===== src/rtl/vga_sync_decoder.sv =====
// vga_sync_decoder: receive-side VGA timing decoder.
// Samples an external hsync/vsync pair on clk, advancing only on pix_ce. It recovers the pixel
// coordinates and the data-enable window, and confirms lock against the nominal timing.
//
// Ports:
//   clk          system clock
//   reset        asynchronous, active-high
//   pix_ce       pixel-rate enable, one clk wide
//   hsync_in     asynchronous external hsync
//   vsync_in     asynchronous external vsync
//   x, y         active pixel column / line (hold outside the active window)
//   de           active pixel while locked
//   frame_start  one-clk pulse at pixel (0,0) of each locked frame
//   locked       timing confirmed
//   sync_err     one-clk pulse on any measured timing violation
module vga_sync_decoder #(
  parameter int unsigned H_ACTIVE    = 640,
  parameter int unsigned H_FP        = 16,
  parameter int unsigned H_SYNC      = 96,
  parameter int unsigned H_BP        = 48,
  parameter int unsigned V_ACTIVE    = 480,
  parameter int unsigned V_FP        = 10,
  parameter int unsigned V_SYNC      = 2,
  parameter int unsigned V_BP        = 33,
  parameter bit          SYNC_POL    = 1'b0,
  parameter int unsigned LOCK_FRAMES = 2
) (
  input  logic       clk,
  input  logic       reset,
  input  logic       pix_ce,
  input  logic       hsync_in,
  input  logic       vsync_in,
  output logic [9:0] x,
  output logic [9:0] y,
  output logic       de,
  output logic       frame_start,
  output logic       locked,
  output logic       sync_err
);

  localparam int unsigned H_TOTAL = H_ACTIVE + H_FP + H_SYNC + H_BP;
  localparam int unsigned V_TOTAL = V_ACTIVE + V_FP + V_SYNC + V_BP;

  localparam logic [11:0] H_TOTAL_W   = 12'(H_TOTAL);
  localparam logic [10:0] V_TOTAL_W   = 11'(V_TOTAL);
  localparam logic [10:0] H_FIRST     = 11'(H_SYNC + H_BP);
  localparam logic [10:0] H_LAST      = 11'(H_SYNC + H_BP + H_ACTIVE - 1);
  localparam logic [9:0]  V_FIRST     = 10'(V_SYNC + V_BP);
  localparam logic [9:0]  V_LAST      = 10'(V_SYNC + V_BP + V_ACTIVE - 1);
  localparam logic [10:0] H_SAT       = 11'h7ff;
  localparam logic [9:0]  V_SAT       = 10'h3ff;
  localparam logic [3:0]  GOOD_TARGET = 4'(LOCK_FRAMES);

  typedef enum logic [1:0] {StSearch, StTrack, StLocked} state_e;

  // Two-flop synchronizers, cleared to the deasserted level
  logic r_hs_meta, r_hs_sync, r_vs_meta, r_vs_sync;

  always_ff @(posedge clk or posedge reset) begin
    if (reset) begin
      r_hs_meta <= ~SYNC_POL;
      r_hs_sync <= ~SYNC_POL;
      r_vs_meta <= ~SYNC_POL;
      r_vs_sync <= ~SYNC_POL;
    end else begin
      r_hs_meta <= hsync_in;
      r_hs_sync <= r_hs_meta;
      r_vs_meta <= vsync_in;
      r_vs_sync <= r_vs_meta;
    end
  end

  logic        r_hs_prev, r_vs_prev, r_vs_pend;
  logic [10:0] r_h_cnt;
  logic [9:0]  r_v_cnt;
  logic [3:0]  r_good;
  state_e      r_state;

  logic        w_hs_act, w_vs_act, w_line_start, w_vs_rise, w_v_align, w_vs_pend_nxt;
  logic [10:0] w_h_nxt;
  logic [9:0]  w_v_nxt;
  logic        w_h_sat, w_v_sat, w_line_bad, w_frame_bad, w_in_win;
  state_e      w_state_nxt;
  logic [3:0]  w_good_nxt;
  logic        w_err;

  assign w_hs_act     = (r_hs_sync == SYNC_POL);
  assign w_vs_act     = (r_vs_sync == SYNC_POL);
  assign w_line_start = w_hs_act & ~r_hs_prev;
  assign w_vs_rise    = w_vs_act & ~r_vs_prev;
  // A vsync edge anywhere in the previous line, or on this very sample, aligns this line start
  assign w_v_align    = w_line_start & (r_vs_pend | w_vs_rise);

  always_comb begin
    w_vs_pend_nxt = r_vs_pend;
    if (w_line_start) begin
      w_vs_pend_nxt = 1'b0;
    end else if (w_vs_rise) begin
      w_vs_pend_nxt = 1'b1;
    end
  end

  always_comb begin
    w_h_nxt = r_h_cnt;
    w_v_nxt = r_v_cnt;
    if (w_line_start) begin
      w_h_nxt = '0;
    end else if (r_h_cnt != H_SAT) begin
      w_h_nxt = r_h_cnt + 11'd1;
    end
    if (w_v_align) begin
      w_v_nxt = '0;
    end else if (w_line_start && (r_v_cnt != V_SAT)) begin
      w_v_nxt = r_v_cnt + 10'd1;
    end
  end

  // Saturation fires only on the step into the limit, so a stuck sync reports once
  assign w_h_sat     = !w_line_start && (r_h_cnt == H_SAT - 11'd1);
  assign w_v_sat     = w_line_start && !w_v_align && (r_v_cnt == V_SAT - 10'd1);
  assign w_line_bad  = w_line_start && (({1'b0, r_h_cnt} + 12'd1) != H_TOTAL_W);
  assign w_frame_bad = w_v_align && (({1'b0, r_v_cnt} + 11'd1) != V_TOTAL_W);

  assign w_in_win = (w_h_nxt >= H_FIRST) && (w_h_nxt <= H_LAST) &&
                    (w_v_nxt >= V_FIRST) && (w_v_nxt <= V_LAST);

  always_comb begin
    w_state_nxt = r_state;
    w_good_nxt  = r_good;
    w_err       = w_h_sat | w_v_sat;
    unique case (r_state)
      StSearch: begin
        if (w_v_align) begin
          w_state_nxt = StTrack;
          w_good_nxt  = '0;
        end
      end
      StTrack: begin
        if (w_h_sat || w_v_sat || w_line_bad || w_frame_bad) begin
          w_state_nxt = StSearch;
          w_good_nxt  = '0;
          w_err       = 1'b1;
        end else if (w_v_align) begin
          w_good_nxt = r_good + 4'd1;
          if (r_good + 4'd1 == GOOD_TARGET) begin
            w_state_nxt = StLocked;
          end
        end
      end
      StLocked: begin
        if (w_h_sat || w_v_sat || w_line_bad || w_frame_bad) begin
          w_state_nxt = StSearch;
          w_good_nxt  = '0;
          w_err       = 1'b1;
        end
      end
      default: begin
        w_state_nxt = StSearch;
        w_good_nxt  = '0;
      end
    endcase
  end

  always_ff @(posedge clk or posedge reset) begin
    if (reset) begin
      r_hs_prev <= 1'b0;
      r_vs_prev <= 1'b0;
      r_vs_pend <= 1'b0;
      r_h_cnt   <= '0;
      r_v_cnt   <= '0;
      r_good    <= '0;
      r_state   <= StSearch;
      x         <= '0;
      y         <= '0;
      de        <= 1'b0;
      locked    <= 1'b0;
    end else if (pix_ce) begin
      r_hs_prev <= w_hs_act;
      r_vs_prev <= w_vs_act;
      r_vs_pend <= w_vs_pend_nxt;
      r_h_cnt   <= w_h_nxt;
      r_v_cnt   <= w_v_nxt;
      r_good    <= w_good_nxt;
      r_state   <= w_state_nxt;
      if (w_in_win) begin
        x <= 10'(w_h_nxt - H_FIRST);
        y <= w_v_nxt - V_FIRST;
      end
      de     <= (w_state_nxt == StLocked) && w_in_win;
      locked <= (w_state_nxt == StLocked);
    end
  end

  // Pulse outputs last exactly one clk regardless of the pix_ce spacing
  always_ff @(posedge clk or posedge reset) begin
    if (reset) begin
      frame_start <= 1'b0;
      sync_err    <= 1'b0;
    end else begin
      frame_start <= pix_ce && (w_state_nxt == StLocked) && w_in_win &&
                     (w_h_nxt == H_FIRST) && (w_v_nxt == V_FIRST);
      sync_err    <= pix_ce && w_err;
    end
  end

endmodule


===== config.mk =====
export PLATFORM = ihp-sg13g2
export DESIGN_NAME = vga_sync_decoder
export DESIGN_NICKNAME = d
export VERILOG_FILES = /design/src/rtl/vga_sync_decoder.sv
export SDC_FILE = /design/constraint.sdc
export NUM_CORES = 1
export LEC_CHECK = 0
export ABC_AREA = 1
export BUFFER_PORTS_ARGS = -buffer_cell sg13g2_buf_4
export CAP_MARGIN = 20
export CORE_MARGIN = 20
export CORE_UTILIZATION = 30
export CTS_CLUSTER_SIZE = 7
export DETAILED_ROUTE_END_ITERATION = 10
export PLACE_DENSITY_LB_ADDON = 0.2
export SLEW_MARGIN = 15
export SYNTH_ARGS = -nofsm -noshare
export SYNTH_HDL_FRONTEND = slang
export SYNTH_SLANG_ARGS = --single-unit

===== constraint.sdc =====
create_clock -name clk -period 1.7 [get_ports clk]
set_input_delay 0.085 -clock clk [delete_from_list [all_inputs] [get_ports clk]]
set_output_delay 0.085 -clock clk [all_outputs]
set_load 0.02 [all_outputs]

===== ihp-sg13g2_excerpts/config.mk =====
# Some lines of ihp-sg13g2/config.mk
# The design's config.mk overrides what is set with ?=.
export DONT_USE_CELLS += \
sg13g2_lgcp_1 \
sg13g2_sighold \
sg13g2_slgcp_1 \
sg13g2_dfrbp_2
export IO_PLACER_V ?= Metal2
export IO_PLACER_H ?= Metal3
export MIN_ROUTING_LAYER    ?= Metal2
export MAX_ROUTING_LAYER    ?= Metal5

===== ihp-sg13g2_excerpts/tech.lef =====
# Some lines of ihp-sg13g2/lef/sg13g2_tech.lef
LAYER Metal2
  TYPE ROUTING ;
  DIRECTION VERTICAL ;
  PITCH 0.48 ;
  WIDTH 0.20 ;
END Metal2
LAYER Metal3
  TYPE ROUTING ;
  DIRECTION HORIZONTAL ;
  PITCH 0.42 ;
  WIDTH 0.20 ;
END Metal3
LAYER Metal4
  TYPE ROUTING ;
  DIRECTION VERTICAL ;
  PITCH 0.48 ;
  WIDTH 0.20 ;
END Metal4
LAYER Metal5
  TYPE ROUTING ;
  DIRECTION HORIZONTAL ;
  PITCH 0.42 ;
  WIDTH 0.20 ;
END Metal5
# Some lines of ihp-sg13g2/lef/sg13g2_stdcell.lef
SITE CoreSite
  CLASS CORE ;
  SIZE 0.48 BY 3.78 ;
END CoreSite

===== ihp-sg13g2_excerpts/setRC.tcl =====
# Some lines of ihp-sg13g2/setRC.tcl
# Resistance in kohm and capacitance in pF, per um of wire. Final timing uses extracted values instead.
set_layer_rc -layer Metal2 -resistance 2.53519E-03 -capacitance 1.69121E-04
set_layer_rc -layer Metal3 -resistance 1.54329E-03 -capacitance 1.82832E-04
set_layer_rc -layer Metal4 -resistance 6.31424E-04 -capacitance 1.66454E-04
set_layer_rc -layer Metal5 -resistance 6.84051E-04 -capacitance 8.57431E-05
set_wire_rc -signal -resistance 2.07259E-03 -capacitance 1.73072E-04
set_wire_rc -clock -resistance 2.48603E-03 -capacitance 1.44812E-04

===== ihp-sg13g2_excerpts/cells.lib =====
/* Parts of the Liberty data used for synthesis and timing (excerpt, values as in the source). It
   holds, for a selection of cell families, the type with the most instances after synthesis of run
   1. It also covers part of the worst setup path after layout of run 1. Some of that path's arcs
   have their delay table, in full. Other cells, attributes and tables are omitted. */
/* ihp-sg13g2/lib/sg13g2_stdcell_typ_1p20V_25C.lib */
library (sg13g2_stdcell_typ_1p20V_25C) {
  delay_model : table_lookup;
  capacitive_load_unit (1,pf);
  leakage_power_unit : "1pW";
  time_unit : "1ns";
  voltage_unit : "1V";
  input_threshold_pct_fall : 50;
  input_threshold_pct_rise : 50;
  nom_temperature : 25;
  nom_voltage : 1.2;
  output_threshold_pct_fall : 50;
  output_threshold_pct_rise : 50;
  slew_lower_threshold_pct_fall : 20;
  slew_lower_threshold_pct_rise : 20;
  slew_upper_threshold_pct_fall : 80;
  slew_upper_threshold_pct_rise : 80;
  operating_conditions (sg13g2_stdcell_typ_1p20V_25C) {
    process : 1;
    temperature : 25;
    voltage : 1.2;
  }
  lu_table_template (TIMING_DELAY_7x7ds1) {
    variable_1 : input_net_transition;
    variable_2 : total_output_net_capacitance;
  }
  cell (sg13g2_buf_2) {
    area : 9.072;
    pin (X) {
      direction : "output";
      function : "A";
      timing () {
        related_pin : "A";
        timing_sense : positive_unate;
        timing_type : combinational;
        cell_rise (TIMING_DELAY_7x7ds1) {
          index_1 ("0.0186, 0.0966, 0.174, 0.3294, 0.6408, 1.263, 2.5074");
          index_2 ("0.001, 0.0468, 0.078, 0.1296, 0.216, 0.36, 0.6");
          values ( \
            "0.0560683, 0.126202, 0.169967, 0.241918, 0.362315, 0.562233, 0.895548", \
            "0.0935084, 0.164723, 0.20844, 0.280341, 0.400506, 0.601202, 0.934418", \
            "0.117733, 0.190429, 0.234213, 0.306203, 0.42641, 0.626761, 0.960431", \
            "0.152792, 0.229717, 0.272788, 0.344359, 0.46425, 0.664215, 0.997503", \
            "0.200937, 0.287749, 0.330368, 0.401223, 0.520785, 0.719891, 1.05289", \
            "0.26609, 0.368462, 0.411913, 0.48229, 0.601108, 0.800279, 1.13212", \
            "0.354724, 0.48041, 0.528316, 0.600564, 0.719995, 0.917843, 1.24889" \
          );
        }
      }
    }
    pin (A) {
      direction : "input";
      capacitance : 0.00261926;
    }
  }
  cell (sg13g2_dfrbpq_1) {
    area : 48.9888;
    cell_leakage_power : 510.516;
    pin (Q) {
      direction : "output";
      function : "IQ";
    }
    pin (CLK) {
      direction : "input";
      capacitance : 0.00276968;
    }
    pin (D) {
      direction : "input";
      capacitance : 0.00141962;
    }
    pin (RESET_B) {
      direction : "input";
      capacitance : 0.00508666;
    }
    ff (IQ,IQN) {
      clear : "RESET_B'";
      clocked_on : "CLK";
      next_state : "D";
    }
  }
  cell (sg13g2_dfrbpq_2) {
    area : 50.8032;
    pin (Q) {
      direction : "output";
      function : "IQ";
      timing () {
        related_pin : "CLK";
        timing_sense : non_unate;
        timing_type : rising_edge;
        cell_rise (TIMING_DELAY_7x7ds1) {
          index_1 ("0.0186, 0.0966, 0.174, 0.3294, 0.6408, 1.263, 2.5074");
          index_2 ("0.001, 0.0468, 0.078, 0.1296, 0.216, 0.36, 0.6");
          values ( \
            "0.167479, 0.239245, 0.282804, 0.354412, 0.474129, 0.673521, 1.006", \
            "0.205028, 0.276785, 0.320311, 0.392013, 0.511729, 0.711206, 1.04357", \
            "0.230715, 0.302456, 0.345941, 0.417511, 0.537241, 0.736556, 1.0695", \
            "0.269105, 0.340814, 0.384362, 0.455974, 0.575667, 0.774967, 1.10725", \
            "0.3243, 0.396061, 0.439583, 0.511148, 0.630938, 0.830225, 1.16242", \
            "0.400433, 0.47233, 0.515871, 0.587529, 0.707205, 0.906748, 1.23883", \
            "0.502744, 0.575123, 0.618683, 0.690349, 0.810033, 1.00941, 1.34157" \
          );
        }
      }
    }
    pin (CLK) {
      direction : "input";
      capacitance : 0.00277906;
    }
    pin (D) {
      direction : "input";
      capacitance : 0.00142328;
    }
    pin (RESET_B) {
      direction : "input";
      capacitance : 0.00513072;
    }
    ff (IQ,IQN) {
      clear : "RESET_B'";
      clocked_on : "CLK";
      next_state : "D";
    }
  }
  cell (sg13g2_inv_1) {
    area : 5.4432;
    cell_leakage_power : 63.0032;
    pin (Y) {
      direction : "output";
      function : "!(A)";
    }
    pin (A) {
      direction : "input";
      capacitance : 0.00286745;
    }
  }
  cell (sg13g2_nand2_1) {
    area : 7.2576;
    cell_leakage_power : 81.2456;
    pin (Y) {
      direction : "output";
      function : "!(A*B)";
    }
    pin (A) {
      direction : "input";
      capacitance : 0.00288593;
    }
    pin (B) {
      direction : "input";
      capacitance : 0.00297812;
    }
  }
  cell (sg13g2_nor2_1) {
    area : 7.2576;
    cell_leakage_power : 82.9235;
    pin (Y) {
      direction : "output";
      function : "!(A+B)";
    }
    pin (A) {
      direction : "input";
      capacitance : 0.00304068;
    }
    pin (B) {
      direction : "input";
      capacitance : 0.00291906;
    }
  }
  cell (sg13g2_nor2_2) {
    area : 10.8864;
    pin (Y) {
      direction : "output";
      function : "!(A+B)";
      timing () {
        related_pin : "B";
        timing_sense : negative_unate;
        timing_type : combinational;
        cell_rise (TIMING_DELAY_7x7ds1) {
          index_1 ("0.0186, 0.0966, 0.174, 0.3294, 0.6408, 1.263, 2.5074");
          index_2 ("0.001, 0.0234, 0.039, 0.0648, 0.108, 0.18, 0.3");
          values ( \
            "0.0310609, 0.0993172, 0.144975, 0.219761, 0.344584, 0.552478, 0.899323", \
            "0.0515849, 0.133242, 0.179925, 0.255235, 0.380412, 0.588677, 0.935714", \
            "0.062146, 0.161613, 0.212425, 0.289809, 0.415365, 0.623506, 0.970105", \
            "0.0767924, 0.204997, 0.266687, 0.354271, 0.486423, 0.696637, 1.04305", \
            "0.0960221, 0.26652, 0.346924, 0.456857, 0.612191, 0.839146, 1.19266", \
            "0.121341, 0.34647, 0.454533, 0.599503, 0.797765, 1.07213, 1.46405", \
            "0.153764, 0.45101, 0.594452, 0.790402, 1.05603, 1.41106, 1.90204" \
          );
        }
      }
    }
    pin (A) {
      direction : "input";
      capacitance : 0.00580332;
    }
    pin (B) {
      direction : "input";
      capacitance : 0.00560432;
    }
  }
}

# The excerpt's cells in the synthesized netlist of run 1
# synth_cell_usage
cell	n	area_um2
nand2_1	74	537.1
dfrbpq_1	57	2792.4
inv_1	41	223.2
nor2_1	37	268.5
nor2_2	10	108.9
other types (27)	191	2046.5
all cells	410	5976.5

# Worst setup path after layout of run 1, arc by arc
# With extracted wires. A load is pins plus wire; the timer also models wire resistance, so a delay can differ from the table's value at that load.
# layout_launch
kind	register -> register
launch_clk_at_ns	0.2901
# layout_path_arcs
cell	arc	edge_in_out	input_wire_delay_ns	in_slew_ns	load_pF	arc_delay_ns	out_arrival_ns
dfrbpq_2	CLK->Q	rise->rise	0.0000	0.0265	0.0093	0.1843	0.4744
nand3_1	C->Y	rise->fall	0.0001	0.0335	0.0107	0.1211	0.5956
nor2_2	A->Y	fall->rise	0.0001	0.1089	0.0194	0.1269	0.7226
nand2_2	A->Y	rise->fall	0.0004	0.1011	0.0108	0.0756	0.7987
nor2_2	A->Y	fall->rise	0.0001	0.0558	0.0110	0.0819	0.8807
nand2_2	A->Y	rise->fall	0.0001	0.0694	0.0288	0.1104	0.9912
buf_1	A->X	fall->fall	0.0002	0.1059	0.0073	0.1039	1.0953
inv_1	A->Y	fall->rise	0.0000	0.0340	0.0079	0.0456	1.1410
o21ai_1	A1->Y	rise->fall	0.0000	0.0414	0.0198	0.1360	1.2770
nand2_2	B->Y	fall->rise	0.0003	0.1329	0.0135	0.0805	1.3578
nor2_2	B->Y	rise->fall	0.0002	0.0587	0.0062	0.0384	1.3964
nor2_2	B->Y	fall->rise	0.0001	0.0380	0.0063	0.0531	1.4496
nand2_2	A->Y	rise->fall	0.0000	0.0474	0.0141	0.0662	1.5158
inv_2	A->Y	fall->rise	0.0003	0.0698	0.0068	0.0389	1.5550
nand2_2	B->Y	rise->fall	0.0000	0.0301	0.0075	0.0514	1.6065
nor2b_2	A->Y	fall->rise	0.0001	0.0426	0.0276	0.1187	1.7253
buf_2	A->X	rise->rise	0.0004	0.1297	0.0214	0.1356	1.8612
nand3_1	A->Y	rise->fall	0.0005	0.0563	0.0034	0.0712	1.9330
nand2_1	A->Y	fall->rise	0.0000	0.0658	0.0048	0.0486	1.9816
# layout_capture
arrival_time_ns	1.9816
required_time_ns	1.8718
slack_ns	-0.1098

==> out/metrics.yaml, run 1 <==
run_status: "finished, violations left"
violations: "fanout limit, setup timing"
synth.distinct_cells: 32
power.density_mw_per_mm2: 706.2
hold_viol_final: 0
finalMaxSlewViolations: 0
max-vdd-ir-drop_v: 0.01164
wl_metal3_um: 5337
final.setup.worst_slack_ns: -0.1098
grt_max_degree: 17
worstSetupPathType: "flop to flop"
clk_latency_ns: 0.30
antenna_found_initial: 0
netlist_instances: 410
fillers: 1203
initial_core_util_pct: 31.23
route.detailed.drc: 0
overflow: 0
metal4WireLength_um: 344
syn_nets: 415
use_metal2_pct: 13.04
drive_gt1_share_pct: 19.44
relSlewSlack_pct: 90.52
rsz0062_at_grt: "true"
yosysTopAreaCellShare_pct: 46.72
chipWidth_um: 181.1
core_mm2: 0.01914
critPathLaunchType: "flop"
syn_area_per_cell_um2: 14.58
dp.cells: 546
wl_metal2_um: 6280
drv_cap: 0
final-instance-count-excl-fill: 607
crit_start: "r_h_cnt[2]"
die-area_mm2: 0.03281
synth_warnings: 1
synth_area_leaders: "dfrbpq_1, nand2_1, nand3_1"
max_freq_mhz: 552.5
antennaDiodeCount: 0
cp_slowest_cell: "dfrbpq_2"
tightest_slew_ns: 0.2376
grt_pass1_wl_um: 19840
hold_ws_ns: 0.1688
cp.buffers_inverters: 4
period_minus_slack_ns: 1.810
critPathMaxFanout: 6
vias: 3257
drv_fanout: 1
wl_per_cell_um: 19.71
hpwl_um: 9288
ctsRootBufferMaster: "buf_8"
grt-busiest-layer: "Metal2"
cp.arrival_ns: 1.98
die_h_um: 181.1
cpPeakStageDelay_ns: 0.18
fin_crit_sh_pct: 106.5
grt_pass1_vias: 3405
hold_path.class: "input port to asynchronous set/reset pin"
worstPathRequired_ns: 1.87
p_leak_nw: 725.7
grtUsagemetal4_pct: 0
gp_congestion: 0.4994
place_ws_ns: -0.1727
h-tree-depth: 4
seq_area_frac_synth_pct: 46.72
tap_cells: 0
cp-end-kind: "flop"
synth_largest_area_cell: "dfrbpq_1"
cts_buffers: 17
ant_nets: 0
grtUsagemetal3_pct: 8.476
grt_util_all_layers_pct: 5.254
tritoncts: "built"
layout.nets: 599
clk_pin_slew_worst_paths_ns: 0.03
setup_viol: 22
drt_iter0_drc: 113
vias_per_cell: 5.366
clk_path_buf_depth: 2
drt-pass1-iter-count: 4
reg2reg_from: "r_h_cnt[2]"
wl_um: 11960
ys_ff_latch: 57
cp_cell_sequence: "nand3_1 -> nor2_2 -> nand2_2 -> nor2_2 -> nand2_2 -> buf_1 -> inv_1 -> o21ai_1 -> nand2_2 -> nor2_2 -> nor2_2 -> nand2_2 -> inv_2 -> nand2_2 -> nor2b_2 -> buf_2 -> nand3_1 -> nand2_1"
cpMostUsedCell: "nand2_2"
finClkSkew_ns: 0.01115
clock_sinks: 57
fp-row-count: 36
crit_family: "simple AND/OR/NAND/NOR gates"
ios: 29
io_buffers: 28
area.growth.synth_to_final_pct: 39.34
synth_area_mm2: 0.005977
registers in the layout (all words and copies together), names as in the netlist, 4 cells and up:
register / count
r_h_cnt: 11
r_v_cnt: 10
r_good: 4
y: 10
x: 10
synthesized netlist by cell type:
cell	count
inv_2	3
a21o_1	2
and2_1	2
nand2b_2	2
nand2_2	19
nor3_1	11
a221oi_1	1
nor2_2	10
nand2_1	74
o21ai_1	24
nor3_2	1
xnor2_1	16
nor2b_1	2
nor2_1	37
buf_4	5
nand2b_1	8
nand4_1	6
xor2_1	3
inv_1	41
buf_1	3
a22oi_1	3
nand3b_1	1
nor4_1	3
a21oi_2	1
mux2_1	2
a21oi_1	28
buf_8	4
mux2_2	1
nor2b_2	2
nand3_1	37
dfrbpq_1	57
or3_1	1
through the flow:
step           TNS [ns]  util (%)  area, µm²  power, mW
2_1_floorplan    -1.118         -       5995      3.200
3_3_place_gp     -2.994     37.46       7169      3.820
3_5_place_dp     -3.375     37.46       7169      3.829
4_1_cts          -1.306     43.01       8232      5.921
5_1_grt          -6.960     43.52       8328      6.183
6_report         -1.792     43.52       8328      5.881
layer usage:
metal	part of all wire (%)	up-vias
Metal2	52	1435
Metal4	2.9	0
Metal3	45	45
Metal5	0	-
Metal1	-	1777
area by class of cell:
class / instances / area, µm² / area share, %
Multi-Input combinational cell: 297 / 2805 / 33.68
Inverter: 44 / 246.8 / 2.963
Sequential cell: 57 / 2803 / 33.66
Timing Repair Buffer: 177 / 1628 / 19.54
Clock buffer: 25 / 807.4 / 9.695
Clock inverter: 7 / 38.10 / 0.4575
repair_timing:
item                                    CTS  global route
setup buffers                            17             9
pin swaps                                13            25
resized for setup                        11             4
endpoints found under the hold margin     3             0
hold buffers                              3             0
endpoints found under the setup margin   26            28
report_power, final:
group / switching, mW / internal, mW
sequential: 0.126 / 2.28
combinational: 0.765 / 0.699
clock: 0.544 / 1.47
cells by family (layout without fill, tap and decap cells):
kind of cell           after synthesis  in the layout  share of synthesized area (%)
flip-flops                          57             57                          46.72
AND/OR/NAND/NOR                    216            216                          31.12
buffers and inverters               56            253                          7.256
AO/OA/AOI/OAI                       59             59                          9.349
multiplexers                         3              3                         0.9411
XOR/XNOR                            19             19                          4.615
worst paths after layout:
kind | end | slack, ns | depth (start not counted)
worst max-delay path | x[4] | -0.11 | 18
worst min-delay path | r_v_cnt[4] | 0.17 | 2
worst max register to register | x[4] | -0.11 | 18
worst min register to register | r_hs_sync | 0.19 | 0
max in group asynchronous | x[2] | 1.03 | 4
min in group clk | r_hs_sync | 0.19 | 0
layout by cell type, fill, tap and decap left out, types with 3 or more instances in the layout:
| master | synthesis | routed |
|---|---|---|
| a21oi_1 | 28 | 28 |
| a22oi_1 | 3 | 3 |
| buf_1 | 3 | 139 |
| buf_16 | 0 | 17 |
| buf_2 | 0 | 10 |
| buf_4 | 5 | 29 |
| buf_8 | 4 | 4 |
| dfrbpq_1 | 57 | 51 |
| dfrbpq_2 | 0 | 6 |
| dlygate4sd3_1 | 0 | 3 |
| inv_1 | 41 | 47 |
| inv_2 | 3 | 4 |
| nand2_1 | 74 | 67 |
| nand2_2 | 19 | 26 |
| nand2b_1 | 8 | 8 |
| nand3_1 | 37 | 37 |
| nand4_1 | 6 | 6 |
| nor2_1 | 37 | 35 |
| nor2_2 | 10 | 12 |
| nor2b_2 | 2 | 3 |
| nor3_1 | 11 | 10 |
| o21ai_1 | 24 | 24 |
| xnor2_1 | 16 | 16 |
| xor2_1 | 3 | 3 |
No activity file was read; power rests on OpenSTA's default activity.
==> run 2: changes to the inputs <==
--- a/config.mk
+++ b/config.mk
@@ -9,7 +9,7 @@
 export BUFFER_PORTS_ARGS = -buffer_cell sg13g2_buf_4
 export CAP_MARGIN = 20
 export CORE_MARGIN = 20
-export CORE_UTILIZATION = 30
+export CORE_UTILIZATION = 54
 export CTS_CLUSTER_SIZE = 7
 export DETAILED_ROUTE_END_ITERATION = 10
 export PLACE_DENSITY_LB_ADDON = 0.2
==> out/metrics.yaml, run 2 (same netlist as run 1, synthesis figures left out) <==
regMostFlops: "r_h_cnt"
drt_iter0_drc: 272  # +140%
grt_max_degree: 17  # unchanged
run_status: "finished, violations left"
io_buffers: 28  # unchanged
place_ws_ns: -0.2175  # -0.04479 ns
antennaDiodeCount: 0  # unchanged
hold_ws_ns: 0.06871  # -0.1001 ns
ctsRootBufferMaster: "buf_4"
metal4WireLength_um: 905  # +160%
hold_path.class: "input port to asynchronous set/reset pin"
hold_viol_final: 0  # unchanged
drive_gt1_share_pct: 23.76  # +4.3 points
area.growth.synth_to_final_pct: 38.55
route.detailed.drc: 0  # unchanged
vias_per_cell: 5.552  # +3.5%
rsz0062_at_grt: "true"
power_switching_mw: 1.443  # +0.59%
cp_cell_sequence: "nand3_1 -> nor3_2 -> nand4_1 -> buf_2 -> nand4_1 -> buf_1 -> nand3_1 -> buf_1 -> buf_1 -> buf_1 -> buf_1 -> buf_1 -> buf_1 -> buf_1 -> buf_1 -> buf_1 -> buf_1 -> buf_1 -> a21oi_2"
max-vdd-ir-drop_v: 0.007130  # -39%
grt_util_all_layers_pct: 8.388  # +3.1 points
critPathLaunchType: "flop"
p_clk_share_pct: 23.0  # -11 points
violations: "fanout limit, setup timing"
initial_core_util_pct: 55.96  # +25 points
tap_cells: 0  # unchanged
largest_register_ffs: 11  # unchanged
drv_fanout: 1  # unchanged
dr.max_layer_used: "Metal5"
p_leak_nw: 217.2  # -70%
die-area_mm2: 0.02108  # -36%
wl_per_cell_um: 20.56  # +4.3%
power_frac_comb_pct: 31.0  # +6.1 points
register_area_mm2: 0.002803  # unchanged
cp-end-kind: "flop"
relSlewSlack_pct: 90.74  # +0.21 points
cell_internal_pwr_mw: 3.818  # -14%
drv_cap: 0  # unchanged
clk_latency_ns: 0.34  # +0.04 ns
tightest_slew_ns: 0.2322  # -0.005379 ns
h-tree-depth: 4  # unchanged
wl_metal2_um: 6744  # +7.4%
wl_metal3_um: 5204  # -2.5%
core_mm2: 0.01068  # -44%
hpwl_um: 8961  # -3.5%
worstSetupPathType: "flop to flop"
cts_buffers: 17  # unchanged
ant_nets: 0  # unchanged
mostFrequentLayoutCell: "buf_1"
fin_crit_sh_pct: 117.3  # +11 points
finalMaxSlewViolations: 0  # unchanged
final.setup.worst_slack_ns: -0.2947  # -0.1849 ns
clk_pin_slew_worst_paths_ns: 0.03  # about the same
cp.arrival_ns: 2.21  # +0.23 ns
grt_pass1_vias: 3357  # -1.4%
wl_um: 12890  # +7.7%
vias: 3481  # +6.9%
die_h_um: 145.2  # -20%
power.density_mw_per_mm2: 635.3  # -10%
finClkSkew_ns: 0.006845  # -0.004309 ns
r2r_slack_ns: -0.29  # -0.18 ns
clock_sinks: 57  # unchanged
fp-row-count: 27  # -25%
max_freq_mhz: 501.3  # -9.3%
tritoncts: "built"
layout_common_cells: "buf_1, nand2_2, dfrbpq_1"
grt_pass1_wl_um: 20190  # +1.7%
period_minus_slack_ns: 1.995  # +0.1849 ns
multi_input_area_mm2: 0.002934  # +4.6%
antenna_found_initial: 0  # unchanged
fillers: 445  # -63%
worstPathRequired_ns: 1.91  # +0.04 ns
ios: 29  # unchanged
cp_slowest_cell: "dfrbpq_2"
overflow: 0  # unchanged
gp_congestion: 0.5133  # +2.8%
pwr-share-seq_pct: 46.0  # +5.2 points
switching_share_pct: 27.43  # +3.0 points
clk_path_buf_depth: 2  # unchanged
cpPeakStageDelay_ns: 0.19  # about the same
cpMostUsedCell: "buf_1"
drt-pass1-iter-count: 5  # +1
critPathMaxFanout: 3  # -3
chipWidth_um: 145.2  # -20%
setup_viol: 29  # +32%
layout.nets: 619  # +3.3%
[run 2: cell types whose count changed in the layout (fill, tap and decap cells not counted), sizes merged]
cell | previous run | this run
buf | 199 | 219
[run 2: metrics by stage]
| step | setup TNS, ns | total power [mW] | std cells | instance area [µm²] | utilization (%) |
|---|---|---|---|---|---|
| 2_1_floorplan | -1.118 | 3.200 | 410 | 5995 | - |
| 3_3_place_gp | -2.530 | 3.778 | 548 | 7192 | 67.35 |
| 4_1_cts | -2.483 | 5.156 | 607 | 8056 | 75.43 |
| 5_1_grt | -9.388 | 5.524 | 627 | 8281 | 77.54 |
| 3_5_place_dp | -4.641 | 3.820 | 548 | 7192 | 67.35 |
| 6_report | -6.446 | 5.261 | 627 | 8281 | 77.54 |
[run 2: critical path, delay by kind of cell, from the launching register on]
kind	cells	cell delay, ns
buffers and inverters	13	0.98
and+or+nand+nor	5	0.63
AOI/OAI and AO/OA	1	0.05
DFF	1	0.19
[run 2: per-layer routing]
metal | up-vias | track usage (%)
Metal5 | - | 0
Metal4 | 2 | 0.5684
Metal3 | 141 | 12.62
Metal2 | 1531 | 21.51
Metal1 | 1807 | -
[run 2: final cells by class]
| type | count | area share, % |
|---|---|---|
| Sequential cell | 57 | 33.85 |
| Multi-Input combinational cell | 297 | 35.43 |
| Inverter | 44 | 2.958 |
| Clock inverter | 7 | 0.4601 |
| Clock buffer | 25 | 5.434 |
| Timing Repair Buffer | 197 | 21.87 |
[run 2: power groups by stage]
stage               logic [mW]  clock network, mW  registers, mW
floorplan                0.658                  0           2.54
global placement          1.37                  0           2.41
detailed placement        1.40                  0           2.42
CTS                       1.52               1.22           2.42
global route              1.78               1.30           2.45
finish                    1.63               1.21           2.42
[run 2: final timing paths]
check	start	end	cells past startpoint
setup / recovery	r_v_cnt[0]	r_v_cnt[2]	19
hold / removal	reset	r_v_cnt[3]	2
setup reg to reg	r_v_cnt[0]	r_v_cnt[2]	19
hold reg to reg	r_hs_meta	r_hs_sync	0
max in group asynchronous	reset	x[2]	4
min in group clk	r_hs_meta	r_hs_sync	0
[run 2: what timing repair did]
action	in CTS	in global routing
setup buffers	24	22
hold endpoints to repair	5	0
hold buffers	3	0
setup endpoints to repair	28	29
pin swaps	8	21
gates resized for setup	30	20
==> run 3: changes to the inputs <==
--- a/config.mk
+++ b/config.mk
@@ -13,6 +13,8 @@
 export CTS_CLUSTER_SIZE = 7
 export DETAILED_ROUTE_END_ITERATION = 10
 export PLACE_DENSITY_LB_ADDON = 0.2
+export REMOVE_ABC_BUFFERS = 1
+export SETUP_SLACK_MARGIN = 0.5
 export SLEW_MARGIN = 15
 export SYNTH_ARGS = -nofsm -noshare
 export SYNTH_HDL_FRONTEND = slang
==> out/metrics.yaml, run 3 (same netlist as run 1, synthesis figures left out) <==
worstSetupPathType: "flop to flop"
grt_pass1_vias: 3250  # -3.2%
clk_latency_ns: 0.33  # about the same
regMostFlops: "r_h_cnt"
gp_congestion: 0.5072  # -1.2%
vias: 3375  # -3.0%
grt_max_degree: 17  # unchanged
wl_per_cell_um: 21.25  # +3.4%
layout.nets: 598  # -3.4%
hpwl_um: 8708  # -2.8%
die_h_um: 145.2  # unchanged
p_leak_nw: 216.5  # -0.31%
largest_register_ffs: 11  # unchanged
worstPathRequired_ns: 1.91  # about the same
tap_cells: 0  # unchanged
initial_core_util_pct: 55.96  # unchanged
reg2reg_from: "r_v_cnt[0]"
fp-row-count: 27  # unchanged
drv_cap: 0  # unchanged
cpPeakStageDelay_ns: 0.18  # about the same
ios: 29  # unchanged
chipWidth_um: 145.2  # unchanged
tritoncts: "built"
h-tree-depth: 4  # unchanged
fin_crit_sh_pct: 114.4  # -2.9 points
crit_family: "simple AND/OR/NAND/NOR gates"
fillers: 462  # +3.8%
fin_total_pwr_mw: 5.184  # -1.5%
power.density_mw_per_mm2: 627.5  # -1.2%
final_core_util_pct: 77.35  # -0.19 points
antenna_found_initial: 0  # unchanged
crit_start: "r_v_cnt[0]"
grt_pass1_wl_um: 18780  # -7.0%
route.detailed.drc: 0  # unchanged
relSlewSlack_pct: 89.08  # -1.7 points
layout_common_cells: "buf_1, dfrbpq_1, nand2_2"
hold_ws_ns: 0.02386  # -0.04485 ns
violations: "fanout limit, setup timing"
area.growth.synth_to_final_pct: 38.22
setup.worst_path.end: "x[0]"
drv_fanout: 1  # unchanged
drt-pass1-iter-count: 4  # -1
drt_iter0_drc: 252  # -7.4%
final.setup.worst_slack_ns: -0.2449  # +0.04976 ns
hold_path.class: "input port to asynchronous set/reset pin"
cp.depth: 18  # -1
overflow: 0  # unchanged
io_buffers: 28  # unchanged
core_mm2: 0.01068  # unchanged
finClkSkew_ns: 0.005715  # -0.001130 ns
finalMaxSlewViolations: 0  # unchanged
cp.arrival_ns: 2.15  # -0.06 ns
antennaDiodeCount: 0  # unchanged
critPathLaunchType: "flop"
critPathMaxFanout: 5  # +2
period_minus_slack_ns: 1.945  # -0.04976 ns
worst-r2r-cell-count: 18  # -1
clk_path_buf_depth: 2  # unchanged
cp_cell_sequence: "nand3_1 -> buf_1 -> buf_1 -> buf_1 -> buf_1 -> buf_1 -> nor2_1 -> inv_1 -> o21ai_1 -> a21oi_2 -> nor3_1 -> nand3_1 -> a21oi_1 -> nand3_1 -> buf_4 -> buf_8 -> nand2_2 -> nand2_1"
mostFrequentLayoutCell: "buf_1"
rsz0062_at_grt: "true"
clock_sinks: 57  # unchanged
r2r_end: "x[0]"
cp.buffers_inverters: 8  # -5
run_status: "finished, violations left"
final-instance-count-excl-fill: 598  # -4.6%
max_freq_mhz: 514.2  # +2.6%
setup_viol: 25  # -14%
cpMostUsedCell: "buf_1"
clk_pin_slew_worst_paths_ns: 0.03  # about the same
cts_buffers: 17  # unchanged
tightest_slew_ns: 0.2737  # +0.04147 ns
cp_slowest_cell: "dfrbpq_1"
grt_util_all_layers_pct: 7.826  # -0.56 points
wl_um: 12710  # -1.4%
dp.cells: 541  # -1.3%
max-vdd-ir-drop_v: 0.008817  # +24%
vias_per_cell: 5.644  # +1.7%
cp-end-kind: "flop"
hold_viol_final: 0  # unchanged
die-area_mm2: 0.02108  # unchanged
drive_gt1_share_pct: 30.43  # +6.7 points
ant_nets: 0  # unchanged
ctsRootBufferMaster: "buf_4"
r2r_slack_ns: -0.24  # +0.05 ns
-- run 3: changes by cell type in the layout (fill, tap and decap cells not counted), sizes merged --
| cell | previous run | this run |
|---|---|---|
| buf | 219 | 190 |
-- run 3: where the power goes --
group          switching [mW]  internal (mW)
clock                   0.410          0.719
sequential              0.156           2.27
combinational           0.857          0.775
total                    1.42           3.76
-- run 3: worst register-to-register path: cells and delay by family (launching register included) --
kind	cells	stage delay, ns
flip-flops	1	0.18
AO/OA/AOI/OAI	3	0.30
buffers and inverters	8	0.62
AND/OR/NAND/NOR	7	0.70
-- run 3: worst min-delay path by stage --
| stage | startpoint | endpoint | slack (ns) | cells after the start |
|---|---|---|---|---|
| after CTS | reset | r_hs_meta | 0.01 | 2 |
| after floorplan | hsync_in | r_hs_meta | 0.14 | 1 |
| after global placement | r_vs_meta | r_vs_sync | 0.18 | 0 |
| after detailed placement | r_hs_meta | r_hs_sync | 0.19 | 0 |
| final | reset | r_vs_meta | 0.02 | 2 |
| after global routing | reset | r_vs_meta | 0.02 | 2 |
-- run 3: layout make-up --
type / instances / area, µm² / share of cell area, %
multi-input cells: 297 / 2988 / 36.17
inverters: 44 / 268.5 / 3.251
clock inverters: 7 / 38.10 / 0.4612
repair buffers: 176 / 1780 / 21.55
clock buffers: 17 / 391.9 / 4.744
flip-flops and latches: 57 / 2794 / 33.82
-- run 3: timing repair --
action	in CTS	in global routing
resized for setup	50	47
setup endpoints to repair	44	49
hold buffers	3	0
pin swaps	21	23
endpoints found under the hold margin	4	0
setup buffers	16	14
-- run 3: per-layer routing --
| metal | vias to the layer above | wire (µm) | GRT usage (%) |
|---|---|---|---|
| Metal1 | 1755 | - | - |
| Metal4 | 2 | 690 | 0 |
| Metal2 | 1509 | 6874 | 20.77 |
| Metal5 | - | 26 | 0 |
| Metal3 | 109 | 5118 | 11.65 |
-- run 3: through the flow --
| stage | cell area (µm²) | setup WS (ns) | setup TNS [ns] |
|---|---|---|---|
| final | 8261 | -0.2449 | -4.850 |
| after floorplan | 5788 | -0.4756 | -9.285 |
| after detailed placement | 7089 | -0.2143 | -4.511 |
| after global routing | 8261 | -0.4068 | -8.591 |
| after CTS | 7938 | -0.1288 | -2.428 |
| after global placement | 7089 | -0.1307 | -2.677 |
